### src/rtl/dac_wave_gen.sv
// dac_wave_gen: periodic DAC code generator (const / sawtooth / triangle / square)
// feeding a valid/ready handshake. The sample rate comes from a programmable
// clock divider. A tick that arrives while a sample is still waiting is
// dropped and flagged with a sticky overrun bit.
module dac_wave_gen #(
    parameter int unsigned DW = 8,
    parameter int unsigned PW = 16
) (
    input  logic          clk,
    input  logic          rst,
    input  logic          en,
    input  logic [1:0]    mode,
    input  logic [DW-1:0] step,
    input  logic [DW-1:0] level,
    input  logic [PW-1:0] period,
    input  logic          smp_ready,
    output logic          smp_valid,
    output logic [DW-1:0] smp_data,
    output logic          overrun
);

    typedef enum logic [1:0] {
        M_CONST = 2'b00,
        M_SAW   = 2'b01,
        M_TRI   = 2'b10,
        M_SQR   = 2'b11
    } mode_t;

    typedef enum logic { DIR_UP, DIR_DOWN } dir_t;
    typedef enum logic { PH_HIGH, PH_LOW } phase_t;

    localparam logic [DW-1:0] MIDSCALE = {1'b1, {(DW-1){1'b0}}};
    localparam logic [DW:0]   FULL     = {1'b0, {DW{1'b1}}};

    logic [PW-1:0] count;
    logic [PW-1:0] pmax;
    logic          tick;

    logic [DW-1:0] acc, acc_base, acc_n;
    dir_t          dir, dir_base, dir_n;
    phase_t        phase, ph_base, ph_n;
    logic [1:0]    mode_q;
    logic [DW-1:0] code;
    logic [DW:0]   tri_sum;

    // Effective period (0 behaves as 1) and the divider tick.
    // The >= compare also ends a count that a shrinking period left above the
    // new terminal value, so period changes apply on the following compare.
    always_comb begin
        pmax = (period == '0) ? PW'(1) : period;
        tick = en && (count >= (pmax - PW'(1)));
    end

    // Sample-period divider: held at zero while disabled, cleared on each tick.
    always_ff @(posedge clk) begin
        if (rst || !en || tick) begin
            count <= '0;
        end else begin
            count <= count + PW'(1);
        end
    end

    // Next code and next waveform state, applying the mode-change reload first.
    always_comb begin
        acc_base = acc;
        dir_base = dir;
        ph_base  = phase;
        if (mode != mode_q) begin
            acc_base = '0;
            dir_base = DIR_UP;
            ph_base  = PH_HIGH;
        end
        acc_n   = acc_base;
        dir_n   = dir_base;
        ph_n    = ph_base;
        code    = acc_base;
        tri_sum = {1'b0, acc_base} + {1'b0, step};
        case (mode_t'(mode))
            M_CONST: code = level;
            M_SAW: begin
                acc_n = acc_base + step;
                code  = acc_n;
            end
            M_TRI: begin
                if (dir_base == DIR_UP) begin
                    if (tri_sum >= FULL) begin
                        acc_n = '1;
                        dir_n = DIR_DOWN;
                    end else begin
                        acc_n = tri_sum[DW-1:0];
                    end
                end else begin
                    if (acc_base <= step) begin
                        acc_n = '0;
                        dir_n = DIR_UP;
                    end else begin
                        acc_n = acc_base - step;
                    end
                end
                code = acc_n;
            end
            M_SQR: begin
                code = (ph_base == PH_HIGH) ? level : '0;
                ph_n = (ph_base == PH_HIGH) ? PH_LOW : PH_HIGH;
            end
            default: code = acc_base;
        endcase
    end

    // Waveform state advances on every tick, even when the sample is dropped.
    always_ff @(posedge clk) begin
        if (rst) begin
            acc    <= MIDSCALE;
            dir    <= DIR_UP;
            phase  <= PH_HIGH;
            mode_q <= mode;
        end else if (tick) begin
            acc    <= acc_n;
            dir    <= dir_n;
            phase  <= ph_n;
            mode_q <= mode;
        end
    end

    // Output handshake register and sticky overrun flag.
    always_ff @(posedge clk) begin
        if (rst) begin
            smp_valid <= 1'b0;
            smp_data  <= MIDSCALE;
            overrun   <= 1'b0;
        end else if (tick) begin
            if (!smp_valid || smp_ready) begin
                smp_data  <= code;
                smp_valid <= 1'b1;
            end else begin
                overrun <= 1'b1;
            end
        end else if (smp_valid && smp_ready) begin
            smp_valid <= 1'b0;
        end
    end

endmodule

### config.mk
export PLATFORM = asap7
export DESIGN_NAME = dac_wave_gen
export DESIGN_NICKNAME = d
export VERILOG_FILES = /design/src/rtl/dac_wave_gen.sv
export SDC_FILE = /design/constraint.sdc
export NUM_CORES = 1
export LEC_CHECK = 0
export BUFFER_PORTS_ARGS = -buffer_cell BUFx2_ASAP7_75t_R
export CAP_MARGIN = 20
export CORE_ASPECT_RATIO = 0.75
export CORE_UTILIZATION = 30
export CORNER = WC
export CTS_BUF_LIST = BUFx4_ASAP7_75t_R
export DETAILED_ROUTE_END_ITERATION = 6
export GPL_ROUTABILITY_DRIVEN = 0
export PLACE_DENSITY_LB_ADDON = 0.25
export SYNTH_ARGS = -nofsm -noshare
export SYNTH_HDL_FRONTEND = slang
export SYNTH_SLANG_ARGS = --single-unit
export TNS_END_PERCENT = 5
### constraint.sdc
# times in ps, capacitances in fF
create_clock -name clk -period 980 [get_ports clk]
set_input_delay 49 -clock clk [delete_from_list [all_inputs] [get_ports clk]]
set_output_delay 49 -clock clk [all_outputs]
set_load 0.5 [all_outputs]
Yosys cells after proc, flatten, opt, wreduce, memory -nomap -nowiden
Index checks and enable logic that the tools add are counted.
Storage, ports and cells
  bits in registers: 38
  output and inout bits: 10
  logic and storage cells: 57
Cells by class
  $add $sub $neg: 5
  magnitude comparators: 3
  equal/unequal tests: 5
  muxes and demuxes: 21
  bitwise operators: 1
  reduce and logical (&&, ||, !) cells: 14
Operators with widths (number)
  two-way mux 8 bit: 5
  one-hot mux 8 bit (4 select lines): 1
  adder 16 x 1 -> 16 bit, second input constant: 1
  >= comparator 16 bit: 1
  logical NOT 16 bit: 1
  two-way mux 16 bit: 1
  one-hot mux 8 bit (2 select lines): 1
  subtractor 16 x 1 -> 16 bit, second input constant: 1
  two-way mux 1 bit: 11
  adder 8 x 8 -> 9 bit: 1
  >= comparator 9 x 8 -> 1 bit, second input constant: 1
  adder 8 bit: 1
  less-or-equal comparator 8 bit: 1
  subtractor 8 bit: 1
  AND reduction 2 bit: 3
  equality test 2 bit, second input constant: 2
  two-way mux 2 bit: 2
  nonzero test 2 bit: 2
  logical OR 1 bit: 3
  equality test 2 x 1 -> 1 bit, second input constant: 1
  logical AND 1 bit: 2
  logical NOT 1 bit: 2
  logical NOT 2 bit: 1
  != test 2 x 1 -> 1 bit, second input constant: 1
  other kinds (2): 2

Logic depth before layout (Yosys ltp)
Gate-level depths: netlist of the first run.
  word-level depth: 7
  depth in mapped cells: 17
  gate-level depth less buffers: 13

Worst setup path before layout of the first run
No wires, ideal clock.
  kind: register to register
  start point: register mode_q[0]
  end point: register smp_data[0]
  data arrival time: 832.6 ps
  data required time: 952.4 ps
  setup slack: 119.9 ps
  cell stages (with the launch flop): 16
  buffers on the path: 2
  clock period less this slack: 860.1 ps
  cells stage by stage: DFFHQNx1 > XOR2x2 > BUFx2 > AND4x1 > OR4x1 > OA211x2 > OA21x2 > MAJx2 > MAJx2 > INVx1 > FAx1 > AND5x1 > AND5x1 > AO211x2 > OA211x2 > BUFx2
Between the ends
  word-level cells in the longest chain between the ends: 7
  elaborated cells between the ends (all ways): 14
  classes of those cells: add/sub (3); order compare (2); eq/ne (1); mux (8)
Ends and longest elaborated chain
  start, declared: line 42  | logic [1:0] mode_q;
  start signal, assigned: line 116  | mode_q <= mode;
  start signal, assigned: line 121  | mode_q <= mode;
  != test 2 bit (*): line 68  | if (mode != mode_q) begin
  two-way mux 8 bit: line 68
  adder 8 x 8 -> 9 bit: line 77  | tri_sum = {1'b0, acc_base} + {1'b0, step};
  >= comparator 9 x 8 -> 1 bit: line 86  | if (tri_sum >= FULL) begin
  two-way mux 8 bit: line 86
  two-way mux 8 bit: line 85  | if (dir_base == DIR_UP) begin
  one-hot mux 8 bit (4 select lines) (*): line 78  | case (mode_t'(mode))
  end signal, assigned: line 133  | smp_data <= code;
  end, declared: line 18  | output logic [DW-1:0] smp_data,
Mark *: on every way between the ends. The rest lies on a longest branch, timed or not.
A chain may end at the register's enable or synchronous reset.

Worst setup path in the final report of the first run
  start point: register mode_q[1]
  end point: register smp_data[0]
The elaborated chain is that of the path after synthesis.

==> run_results.csv, run 1 <==
group,metric,value,unit
clock_tree,clkSlewWorstSetupHoldPaths,39,ps
detailed_routing,m3_length,578,µm
logic_synthesis,syn_avg_cell_area,0.1183,µm²
sta,layout_setup_ws,98.02,ps
sta,finalCritPeriodShare,0.9000,
detailed_routing,wl_per_cell,2.231,µm
sta,setup_viol_count_final,0,
layout,final_core_util,0.3287,
floorplanning,core-area,191.8,µm²
setup_path,crit_path_start,"mode_q[1]$_DFFE_PP_",
setup_path,r2r_slack,98,ps
sta,slew_headroom,0.3311,
detailed_routing,via_per_inst,7.928,
detailed_routing,drc,0,
clock_tree,cts_buffer_depth,2,
place,dp.cells,602,
logic_synthesis,synth_area_leader_cell,"DFFHQNx1",
grt,grt_usage,0.06445,
logic_synthesis,synth_area,59.17,µm²
grt,grt_pass1_wl,2150,µm
setup_path,cpMostUsedCell,"AND5x1",
worst_hold_path,hp-start,"smp_ready",
detailed_routing,first_pass_iters,4,
sta,hold_slack,20.02,ps
layout,nets,563,
grt,grt_max_degree,22,
setup_path,path_cells,"XOR2x2 -> AND5x1 -> OR4x1 -> OA211x2 -> OA21x2 -> MAJx2 -> MAJx2 -> INVx1 -> FAx1 -> AND5x1 -> AND5x1 -> AO211x2 -> OA211x2",
sta,period_needed,882.0,ps
detailed_routing,m2_length,605,µm
logic_synthesis,synth_nets,541,
layout,fin_cells,611,
job,drv_cap,0,
setup_path,worst_setup_path_end_kind,"flip-flop",
logic_synthesis,synth_cell_types,47,
setup_path,startpoint_type,"flip-flop",
power,power_frac_clock,0.257,
place,dp_hpwl,1081,µm
clock_tree,cts_max_level,2,
logic_synthesis,yosysWarnings,1,
layout,antenna_cells,0,
floorplanning,dieArea,257.9,µm²
setup_path,r2r-start,"mode_q[1]$_DFFE_PP_",
clock_tree,cts_buffers,5,
place,place_area,62.21,µm²
worst_hold_path,hold_depth,3,
setup_path,slowest_stage,"DFFHQNx1",
logic_synthesis,async_reset_ff_frac,0,
grt,grt_pass1_vias,4421,
floorplanning,die_x,18.22,µm
floorplanning,fp-row-count,44,
place,portBuffers,47,
logic_synthesis,ys_ff_latch,38,
clock_tree,clock_sinks,38,
detailed_routing,drt-initial-drc-count,181,
clock_tree,cts_setup_buffers,0,
setup_path,crit_path_max_fanout,12,
logic_synthesis,yosysSeqAreaShare,0.1873,
setup_path,worstPathArrival,946,ps
worst_hold_path,hold_class,"in -> reg",
detailed_routing,postRouteAntennaNets,0,
sta,worstMarginPinSlew,214.0,ps
power,vdd.ir_drop.worst,0.0007006,V
place,dp_slack,104.2,ps
setup_path,criticalPathCategory,"reg -> reg",
detailed_routing,vias,4844,
detailed_routing,detail_route.wirelength,1363,µm
power,leakagePower,750.7,nW
power,intPower,0.05591,mW
power,combPwrFrac,0.306,
sta,drv_slew,0,
setup_path,critical-path-max-stage-delay,102,ps
sta,hold_violations,0,
clock_tree,cts_tree,"built",
logic_synthesis,synth_area_leaders,"DFFHQNx1, OA21x2, OR3x1",
setup_path,cpLargestDelayFamily,"simple AND/OR/NAND/NOR gates",
sta,finClkSkew,6.078,ps
setup_path,crit_buf_inv,1,
worst_hold_path,hold-path-endpoint,"smp_valid$_SDFFE_PP0P_",
layout,syn_to_final_growth,6.554,%
clock_tree,clockRootBuffer,"BUFx4",
floorplanning,die_y,14.16,µm
power,total_power,0.08384,mW
layout,final_common_cell,"BUFx2",
clock_tree,clock_latency,83,ps
setup_path,r2r_end,"smp_data[0]$_SDFFE_PP0P_",
setup_path,r2r_cells,13,
grt,overflow,0,
sta,clock.fmax,1134,MHz
run_status,status,"complete, no violations",
detailed_routing,wl_m4,148,µm
layout,final_cell_mix,"BUFx2, INVx1, DFFHQNx1, OR3x1, OA21x2",
logic_synthesis,syn_inst,500,
sta,rsz0062_at_grt,"no",
logic_synthesis,synth_top_area_frac,0.1873,
power,power.density,1330,nW/µm²
layout,drive_above_1_share,0.4149,
floorplanning,ioPinCount,48,
logic_synthesis,ys.flop_type,"DFFHQNx1",
layout,finalInstanceArea,63.04,µm²
setup_path,cp.required,1044,ps
power,p_sw,0.02718,mW
floorplanning,initial_core_util,0.3085,
power,switching_share,0.3242,
power,seq_power_share,0.437,
sta,setup_tns,0,ps
==> kinds of logic (layout without fill, tap and decap cells) <==
kind of cell             count (synthesis)  count (layout)  share of synthesized area
XOR/XNOR                                28              28                    0.07615
flip-flops                              38              38                     0.1873
buffers and inverters                   82             105                    0.08748
adder cells (fa/ha/maj)                  7               7                    0.01922
AND/OR/NAND/NOR                        189             189                     0.3034
AO/OA/AOI/OAI                          156             156                     0.3265
==> power groups by stage <==
stage | registers, mW | logic [mW] | clock network, mW
2_1_floorplan | 0.0381 | 0.0207 | 0
3_3_place_gp | 0.0381 | 0.0252 | 0
3_5_place_dp | 0.0382 | 0.0253 | 0
4_1_cts | 0.0366 | 0.0254 | 0.0223
5_1_grt | 0.0366 | 0.0267 | 0.0235
6_report | 0.0367 | 0.0256 | 0.0216
==> synth_stat cells (16+ instances only) <==
cell	n
AND2x2	24
XNOR2x2	19
NAND2x1	20
NOR2x1	16
BUFx2	23
OA21x2	34
OR2x2	19
AND3x1	32
DFFHQNx1	38
OR3x1	37
AO21x1	32
INVx1	46
OA211x2	20
==> routing by layer <==
layer	vias to the layer above	share of wire	global-route usage
M7	-	0	0
M3	330	0.42	0.1131
M6	0	0	0
M5	0	0.022	0.01353
M2	2607	0.44	0.1683
M1	1874	-	-
M4	33	0.11	0.01968
==> worst reg2reg max path, stage delays in order, from the launching register on <==
cell,delay [ps]
DFFHQNx1,102
XOR2x2,75
AND5x1,51
OR4x1,65
OA211x2,62
OA21x2,49
MAJx2,48
MAJx2,42
INVx1,18
FAx1,87
AND5x1,74
AND5x1,93
AO211x2,61
OA211x2,39
==> worst max path at each step <==
stage                                to  cells past startpoint
2_1_floorplan  smp_data[0]$_SDFFE_PP0P_                     15
3_3_place_gp   smp_data[0]$_SDFFE_PP0P_                     13
3_5_place_dp   smp_data[0]$_SDFFE_PP0P_                     13
4_1_cts        smp_data[0]$_SDFFE_PP0P_                     13
5_1_grt        smp_data[0]$_SDFFE_PP0P_                     13
6_report       smp_data[0]$_SDFFE_PP0P_                     13
==> state kept, by name (all words and copies together), names as in the netlist <==
name and flops:
smp_valid 1, smp_data 8, mode_q 2, dir 1
count 16, phase 1, overrun 1, acc 8
==> layout make-up <==
class                   instances  area, µm²
inverters                      46      2.012
clock buffers                   5     0.5103
fillers                       906      128.8
flip-flops and latches         38      11.08
repair buffers                 51      3.718
well taps                      88      2.566
clock inverters                 3     0.2479
multi-input cells             380      42.91
==> repair_timing <==
action                                  4_1_cts  5_1_grt
endpoints found under the setup margin        0        0
hold buffers                                  1        0
hold endpoints to repair                      1        0
gates resized for setup                       0        0
Power figures use the tool's default switching activity.
==> run 2, diff against run 1 <==
--- a/config.mk
+++ b/config.mk
@@ -8,12 +8,13 @@
 export BUFFER_PORTS_ARGS = -buffer_cell BUFx2_ASAP7_75t_R
 export CAP_MARGIN = 20
 export CORE_ASPECT_RATIO = 0.75
+export CORE_MARGIN = 2
 export CORE_UTILIZATION = 30
 export CORNER = WC
 export CTS_BUF_LIST = BUFx4_ASAP7_75t_R
 export DETAILED_ROUTE_END_ITERATION = 6
 export GPL_ROUTABILITY_DRIVEN = 0
-export PLACE_DENSITY_LB_ADDON = 0.25
+export PLACE_DENSITY = 0.47
 export SYNTH_ARGS = -nofsm -noshare
 export SYNTH_HDL_FRONTEND = slang
 export SYNTH_SLANG_ARGS = --single-unit
==> run_results.csv, run 2 (same netlist as run 1, synthesis figures left out) <==
group,metric,value,unit
run_status,status,"complete, no violations",
worst_hold_path,hold_class,"in -> reg",
layout,nets,563,
grt,grt_pass1_wl,2228,µm
sta,period_needed,884.2,ps
sta,rsz0062_at_grt,"no",
floorplanning,dieArea,326.7,µm²
power,power.density,1329,nW/µm²
layout,seqCellArea,11.08,µm²
sta,setup_viol_count_final,0,
clock_tree,cts_tree,"built",
clock_tree,clock_sinks,38,
clock_tree,cts_max_level,2,
sta,clock.fmax,1131,MHz
clock_tree,cts_buffer_depth,2,
detailed_routing,drc,0,
clock_tree,ctsResizeCount,0,
detailed_routing,postRouteAntennaNets,0,
floorplanning,die_y,16.16,µm
layout,reg.largest.list,"count x16, acc x8, smp_data x8",
layout,final_core_util,0.3287,
sta,finalCritPeriodShare,0.9023,
floorplanning,ioPinCount,48,
sta,hold_slack,17.90,ps
sta,drv_slew,0,
setup_path,worstPathArrival,947,ps
detailed_routing,wl_per_cell,2.352,µm
setup_path,criticalPathCategory,"reg -> reg",
clock_tree,clkSlewWorstSetupHoldPaths,37,ps
floorplanning,core-area,191.8,µm²
layout,fillerInstances,921,
layout,final_common_cell,"BUFx2",
setup_path,cpMostUsedCell,"AND5x1",
grt,grt_max_degree,22,
setup_path,cpLargestDelayFamily,"simple AND/OR/NAND/NOR gates",
detailed_routing,drt-initial-drc-count,143,
place,place_area,62.21,µm²
layout,finalInstanceArea,63.04,µm²
layout,multi_input_area,42.91,µm²
floorplanning,initial_core_util,0.3085,
setup_path,startpoint_type,"flip-flop",
setup_path,crit_path_max_fanout,12,
sta,setup_tns,0,ps
detailed_routing,m2_length,693,µm
floorplanning,die_x,20.22,µm
clock_tree,cts_setup_buffers,0,
setup_path,path_cells,"XOR2x2 -> AND5x1 -> OR4x1 -> OA211x2 -> OA21x2 -> MAJx2 -> MAJx2 -> INVx1 -> FAx1 -> AND5x1 -> AND5x1 -> AO211x2 -> OA211x2",
layout,largest_register_ffs,16,
layout,antenna_cells,0,
clock_tree,clock_latency,83,ps
detailed_routing,detail_route.wirelength,1437,µm
grt,grt_usage,0.05186,
grt,overflow,0,
grt,grt_pass1_vias,4206,
floorplanning,fp-row-count,44,
power,leakagePower,750.7,nW
layout,drive_above_1_share,0.4149,
job,drv_cap,0,
detailed_routing,first_pass_iters,4,
setup_path,slowest_stage,"DFFHQNx1",
clock_tree,clockRootBuffer,"BUFx4",
detailed_routing,m3_length,576,µm
sta,hold_violations,0,
sta,worstMarginPinSlew,216.4,ps
clock_tree,cts_buffers,5,
place,portBuffers,47,
setup_path,critical-path-max-stage-delay,102,ps
layout,regMostFlops,"count",
sta,slew_headroom,0.3237,
setup_path,crit_buf_inv,1,
sta,finClkSkew,5.587,ps
detailed_routing,wl_m4,127,µm
power,vdd.ir_drop.worst,0.0005373,V
detailed_routing,vias,4839,
place,dp_hpwl,1156,µm
layout,final_cell_mix,"BUFx2, INVx1, DFFHQNx1, OR3x1, OA21x2",
detailed_routing,via_per_inst,7.920,
setup_path,worst_setup_path_end_kind,"flip-flop",
setup_path,cp.required,1043,ps
layout,syn_to_final_growth,6.554,%
run 2: layout make-up:
class                      instances  share of cell area
tap                               88             0.04070
multi-input combinational        380              0.6806
sequential                        38              0.1758
inverter                          46             0.03191
timing repair buffer              51             0.05897
clock inverter                     3            0.003932
clock buffer                       5            0.008094
run 2: per-stage QoR:
| stage | std cells | total power [mW] | setup slack [ps] |
|---|---|---|---|
| after floorplan | 500 | 0.05880 | 119.9 |
| after global placement | 602 | 0.06340 | 106.6 |
| after detailed placement | 602 | 0.06346 | 101.9 |
| after CTS | 611 | 0.08443 | 99.75 |
| after global routing | 611 | 0.08696 | 68.41 |
| final | 611 | 0.08381 | 95.77 |
run 2: repair_timing:
action                     4_1_cts  5_1_grt
hold buffers                     1        0
hold endpoints to repair         1        0
setup endpoints to repair        0        0
run 2: layer usage:
layer | part of all wire | global-route usage | up-vias
M1 | - | - | 1874
M2 | 0.48 | 0.1400 | 2681
M3 | 0.40 | 0.08236 | 257
M4 | 0.088 | 0.01818 | 27
M5 | 0.027 | 0.01333 | 0
M6 | 0 | 0 | 0
M7 | 0 | 0 | -
run 2: power by group:
part | internal [mW] | switching, mW
Combinational | 0.0113 | 0.0136
Sequential | 0.0362 | 0.000367
Clock | 0.00844 | 0.0132
Total | 0.0559 | 0.0272
run 2: worst paths after layout:
| path | startpoint | to | slack (ps) | depth (start not counted) |
|---|---|---|---|---|
| max | mode_q[1]$_DFFE_PP_ | smp_data[0]$_SDFFE_PP0P_ | 96 | 13 |
| min | rst | overrun$_SDFFE_PP0P_ | 18 | 3 |
| max reg2reg | mode_q[1]$_DFFE_PP_ | smp_data[0]$_SDFFE_PP0P_ | 96 | 13 |
| min reg2reg | overrun$_SDFFE_PP0P_ | overrun$_SDFFE_PP0P_ | 97 | 2 |
run 2: worst min-delay path, stage by stage:
cell    delay, ps
BUFx2          19
BUFx2          36
NOR2x1         21
==> run 3, diff against run 2 <==
==> constraint.sdc (replaced) <==
# times in ps, capacitances in fF
create_clock -name clk -period 930 [get_ports clk]
set_input_delay 46.5 -clock clk [delete_from_list [all_inputs] [get_ports clk]]
set_output_delay 46.5 -clock clk [all_outputs]
set_load 0.5 [all_outputs]
==> run_results.csv, run 3 (same netlist as run 1, synthesis figures left out) <==
group,metric,value,unit
run_status,status,"complete, no violations",
detailed_routing,detail_route.wirelength,1460,µm
grt,grt_max_degree,22,
setup_path,crit_path_max_fanout,12,
sta,setup_tns,0,ps
sta,worstMarginPinSlew,215.1,ps
grt,grt_pass1_vias,4289,
clock_tree,clkSlewWorstSetupHoldPaths,37,ps
detailed_routing,vias,4821,
setup_path,path_cells,"XOR2x2 -> AND5x1 -> OR4x1 -> OA211x2 -> OA21x2 -> MAJx2 -> MAJx2 -> INVx1 -> FAx1 -> AND5x1 -> AND5x1 -> AO211x2 -> OA211x2",
floorplanning,ioPinCount,48,
setup_path,startpoint_type,"flip-flop",
detailed_routing,drt-initial-drc-count,126,
detailed_routing,via_per_inst,7.877,
layout,finalInstanceArea,63.12,µm²
place,place_area,62.29,µm²
detailed_routing,top_layer,"M5",
setup_path,worst_setup_path_end_kind,"flip-flop",
clock_tree,cts_hold_buf,1,
grt,grt_usage,0.05241,
setup_path,slowest_stage,"DFFHQNx1",
layout,final_cell_mix,"BUFx2, INVx1, DFFHQNx1, OR3x1, OA21x2",
layout,regMostFlops,"count",
detailed_routing,m2_length,717,µm
floorplanning,die_x,20.22,µm
worst_hold_path,hold_depth,3,
setup_path,criticalPathCategory,"reg -> reg",
setup_path,r2r_cells,13,
layout,reg.largest.list,"count x16, acc x8, smp_data x8",
clock_tree,cts_max_level,2,
floorplanning,initial_core_util,0.3085,
sta,period_needed,858.1,ps
layout,syn_to_final_growth,6.677,%
setup_path,worstPathArrival,922,ps
setup_path,cp.required,994,ps
worst_hold_path,hp-start,"rst",
detailed_routing,first_pass_iters,4,
sta,clock.fmax,1165,MHz
sta,setup_viol_count_final,0,
sta,drv_slew,0,
clock_tree,cts_buffers,5,
sta,rsz0062_at_grt,"no",
setup_path,r2r_slack,72,ps
place,dp_hpwl,1174,µm
job,drv_cap,0,
sta,hold_violations,0,
layout,fillerInstances,955,
floorplanning,die_y,16.16,µm
layout,nets,564,
floorplanning,dieArea,326.7,µm²
power,vdd.ir_drop.worst,0.0006590,V
grt,overflow,0,
layout,drive_above_1_share,0.4160,
layout,largest_register_ffs,16,
detailed_routing,wl_m4,129,µm
place,portBuffers,47,
power,leakagePower,751.6,nW
clock_tree,clock_latency,84,ps
clock_tree,clockRootBuffer,"BUFx4",
setup_path,critical-path-max-stage-delay,102,ps
clock_tree,clock_sinks,38,
floorplanning,fp-row-count,44,
clock_tree,ctsResizeCount,0,
detailed_routing,drc,0,
clock_tree,cts_buffer_depth,2,
setup_path,cpMostUsedCell,"AND5x1",
worst_hold_path,hold-path-endpoint,"overrun$_SDFFE_PP0P_",
power,power.density,1406,nW/µm²
floorplanning,core-area,191.8,µm²
setup_path,r2r_end,"smp_data[0]$_SDFFE_PP0P_",
layout,antenna_cells,0,
sta,finClkSkew,6.526,ps
sta,finalCritPeriodShare,0.9226,
setup_path,r2r-start,"mode_q[1]$_DFFE_PP_",
detailed_routing,m3_length,569,µm
detailed_routing,wl_per_cell,2.386,µm
clock_tree,cts_setup_buffers,0,
grt,grt_pass1_wl,2246,µm
detailed_routing,postRouteAntennaNets,0,
clock_tree,cts_tree,"built",
sta,slew_headroom,0.3277,
worst_hold_path,hold_class,"in -> reg",
layout,final_common_cell,"BUFx2",
[run 3: cell types whose count changed in the layout (fill, tap and decap cells not counted)]
cell and change:
BUFx2 +1
[run 3: cell type report]
| type | instances | area, µm² | share of cell area |
|---|---|---|---|
| multi-input cells | 380 | 42.91 | 0.6798 |
| clock buffers | 5 | 0.5103 | 0.008085 |
| inverters | 46 | 2.012 | 0.03188 |
| repair buffers | 52 | 3.791 | 0.06006 |
| clock inverters | 3 | 0.2479 | 0.003927 |
| well taps | 88 | 2.566 | 0.04066 |
| flip-flops and latches | 38 | 11.08 | 0.1756 |
[run 3: report_power, final]
group	internal (mW)	switching [mW]	leakage, nW	total, mW
clock	0.00889	0.0140	12.1	0.0229
sequential	0.0381	0.000384	98.2	0.0386
combinational	0.0120	0.0145	641	0.0272
total	0.0591	0.0289	752	0.0887
[run 3: metrics by stage]
stage	worst slack (ps)	hold slack [ps]	util	instances	power, mW
floorplan	69.88	41.37	-	500	0.06192
CTS	73.75	12.46	0.3291	612	0.08946
finish	71.94	17.11	0.3291	612	0.08874
global placement	93.26	86.65	0.3247	603	0.06711
global route	46.53	15.82	0.3291	612	0.09204
detailed placement	74.02	86.20	0.3247	603	0.06721
[run 3: worst max path at each step]
stage | slack [ps] | end | start | depth (start not counted)
after floorplan | 70 | smp_data[0]$_SDFFE_PP0P_ | mode_q[0]$_DFFE_PP_ | 15
after global routing | 47 | smp_data[0]$_SDFFE_PP0P_ | mode_q[1]$_DFFE_PP_ | 13
final | 72 | smp_data[0]$_SDFFE_PP0P_ | mode_q[1]$_DFFE_PP_ | 13
after detailed placement | 74 | smp_data[0]$_SDFFE_PP0P_ | mode_q[1]$_DFFE_PP_ | 13
after CTS | 74 | smp_data[0]$_SDFFE_PP0P_ | mode_q[1]$_DFFE_PP_ | 13
after global placement | 93 | smp_data[0]$_SDFFE_PP0P_ | mode_q[1]$_DFFE_PP_ | 13
[run 3: layer usage]
layer  GRT usage  vias to the layer above
M7             0                        -
M6             0                        0
M5       0.01407                        0
M4       0.01877                       31
M3       0.08308                      271
M2        0.1408                     2643
M1             -                     1876
[run 3: worst max-delay path: cells and delay by family (launching register included)]
kind | cells | cell delay, ps
and+or+nand+nor | 4 | 275
AOI/OAI and AO/OA | 4 | 208
adders and majority gates | 3 | 159
DFF | 1 | 102
xor gates and xnor gates | 1 | 75
buffers and inverters | 1 | 19
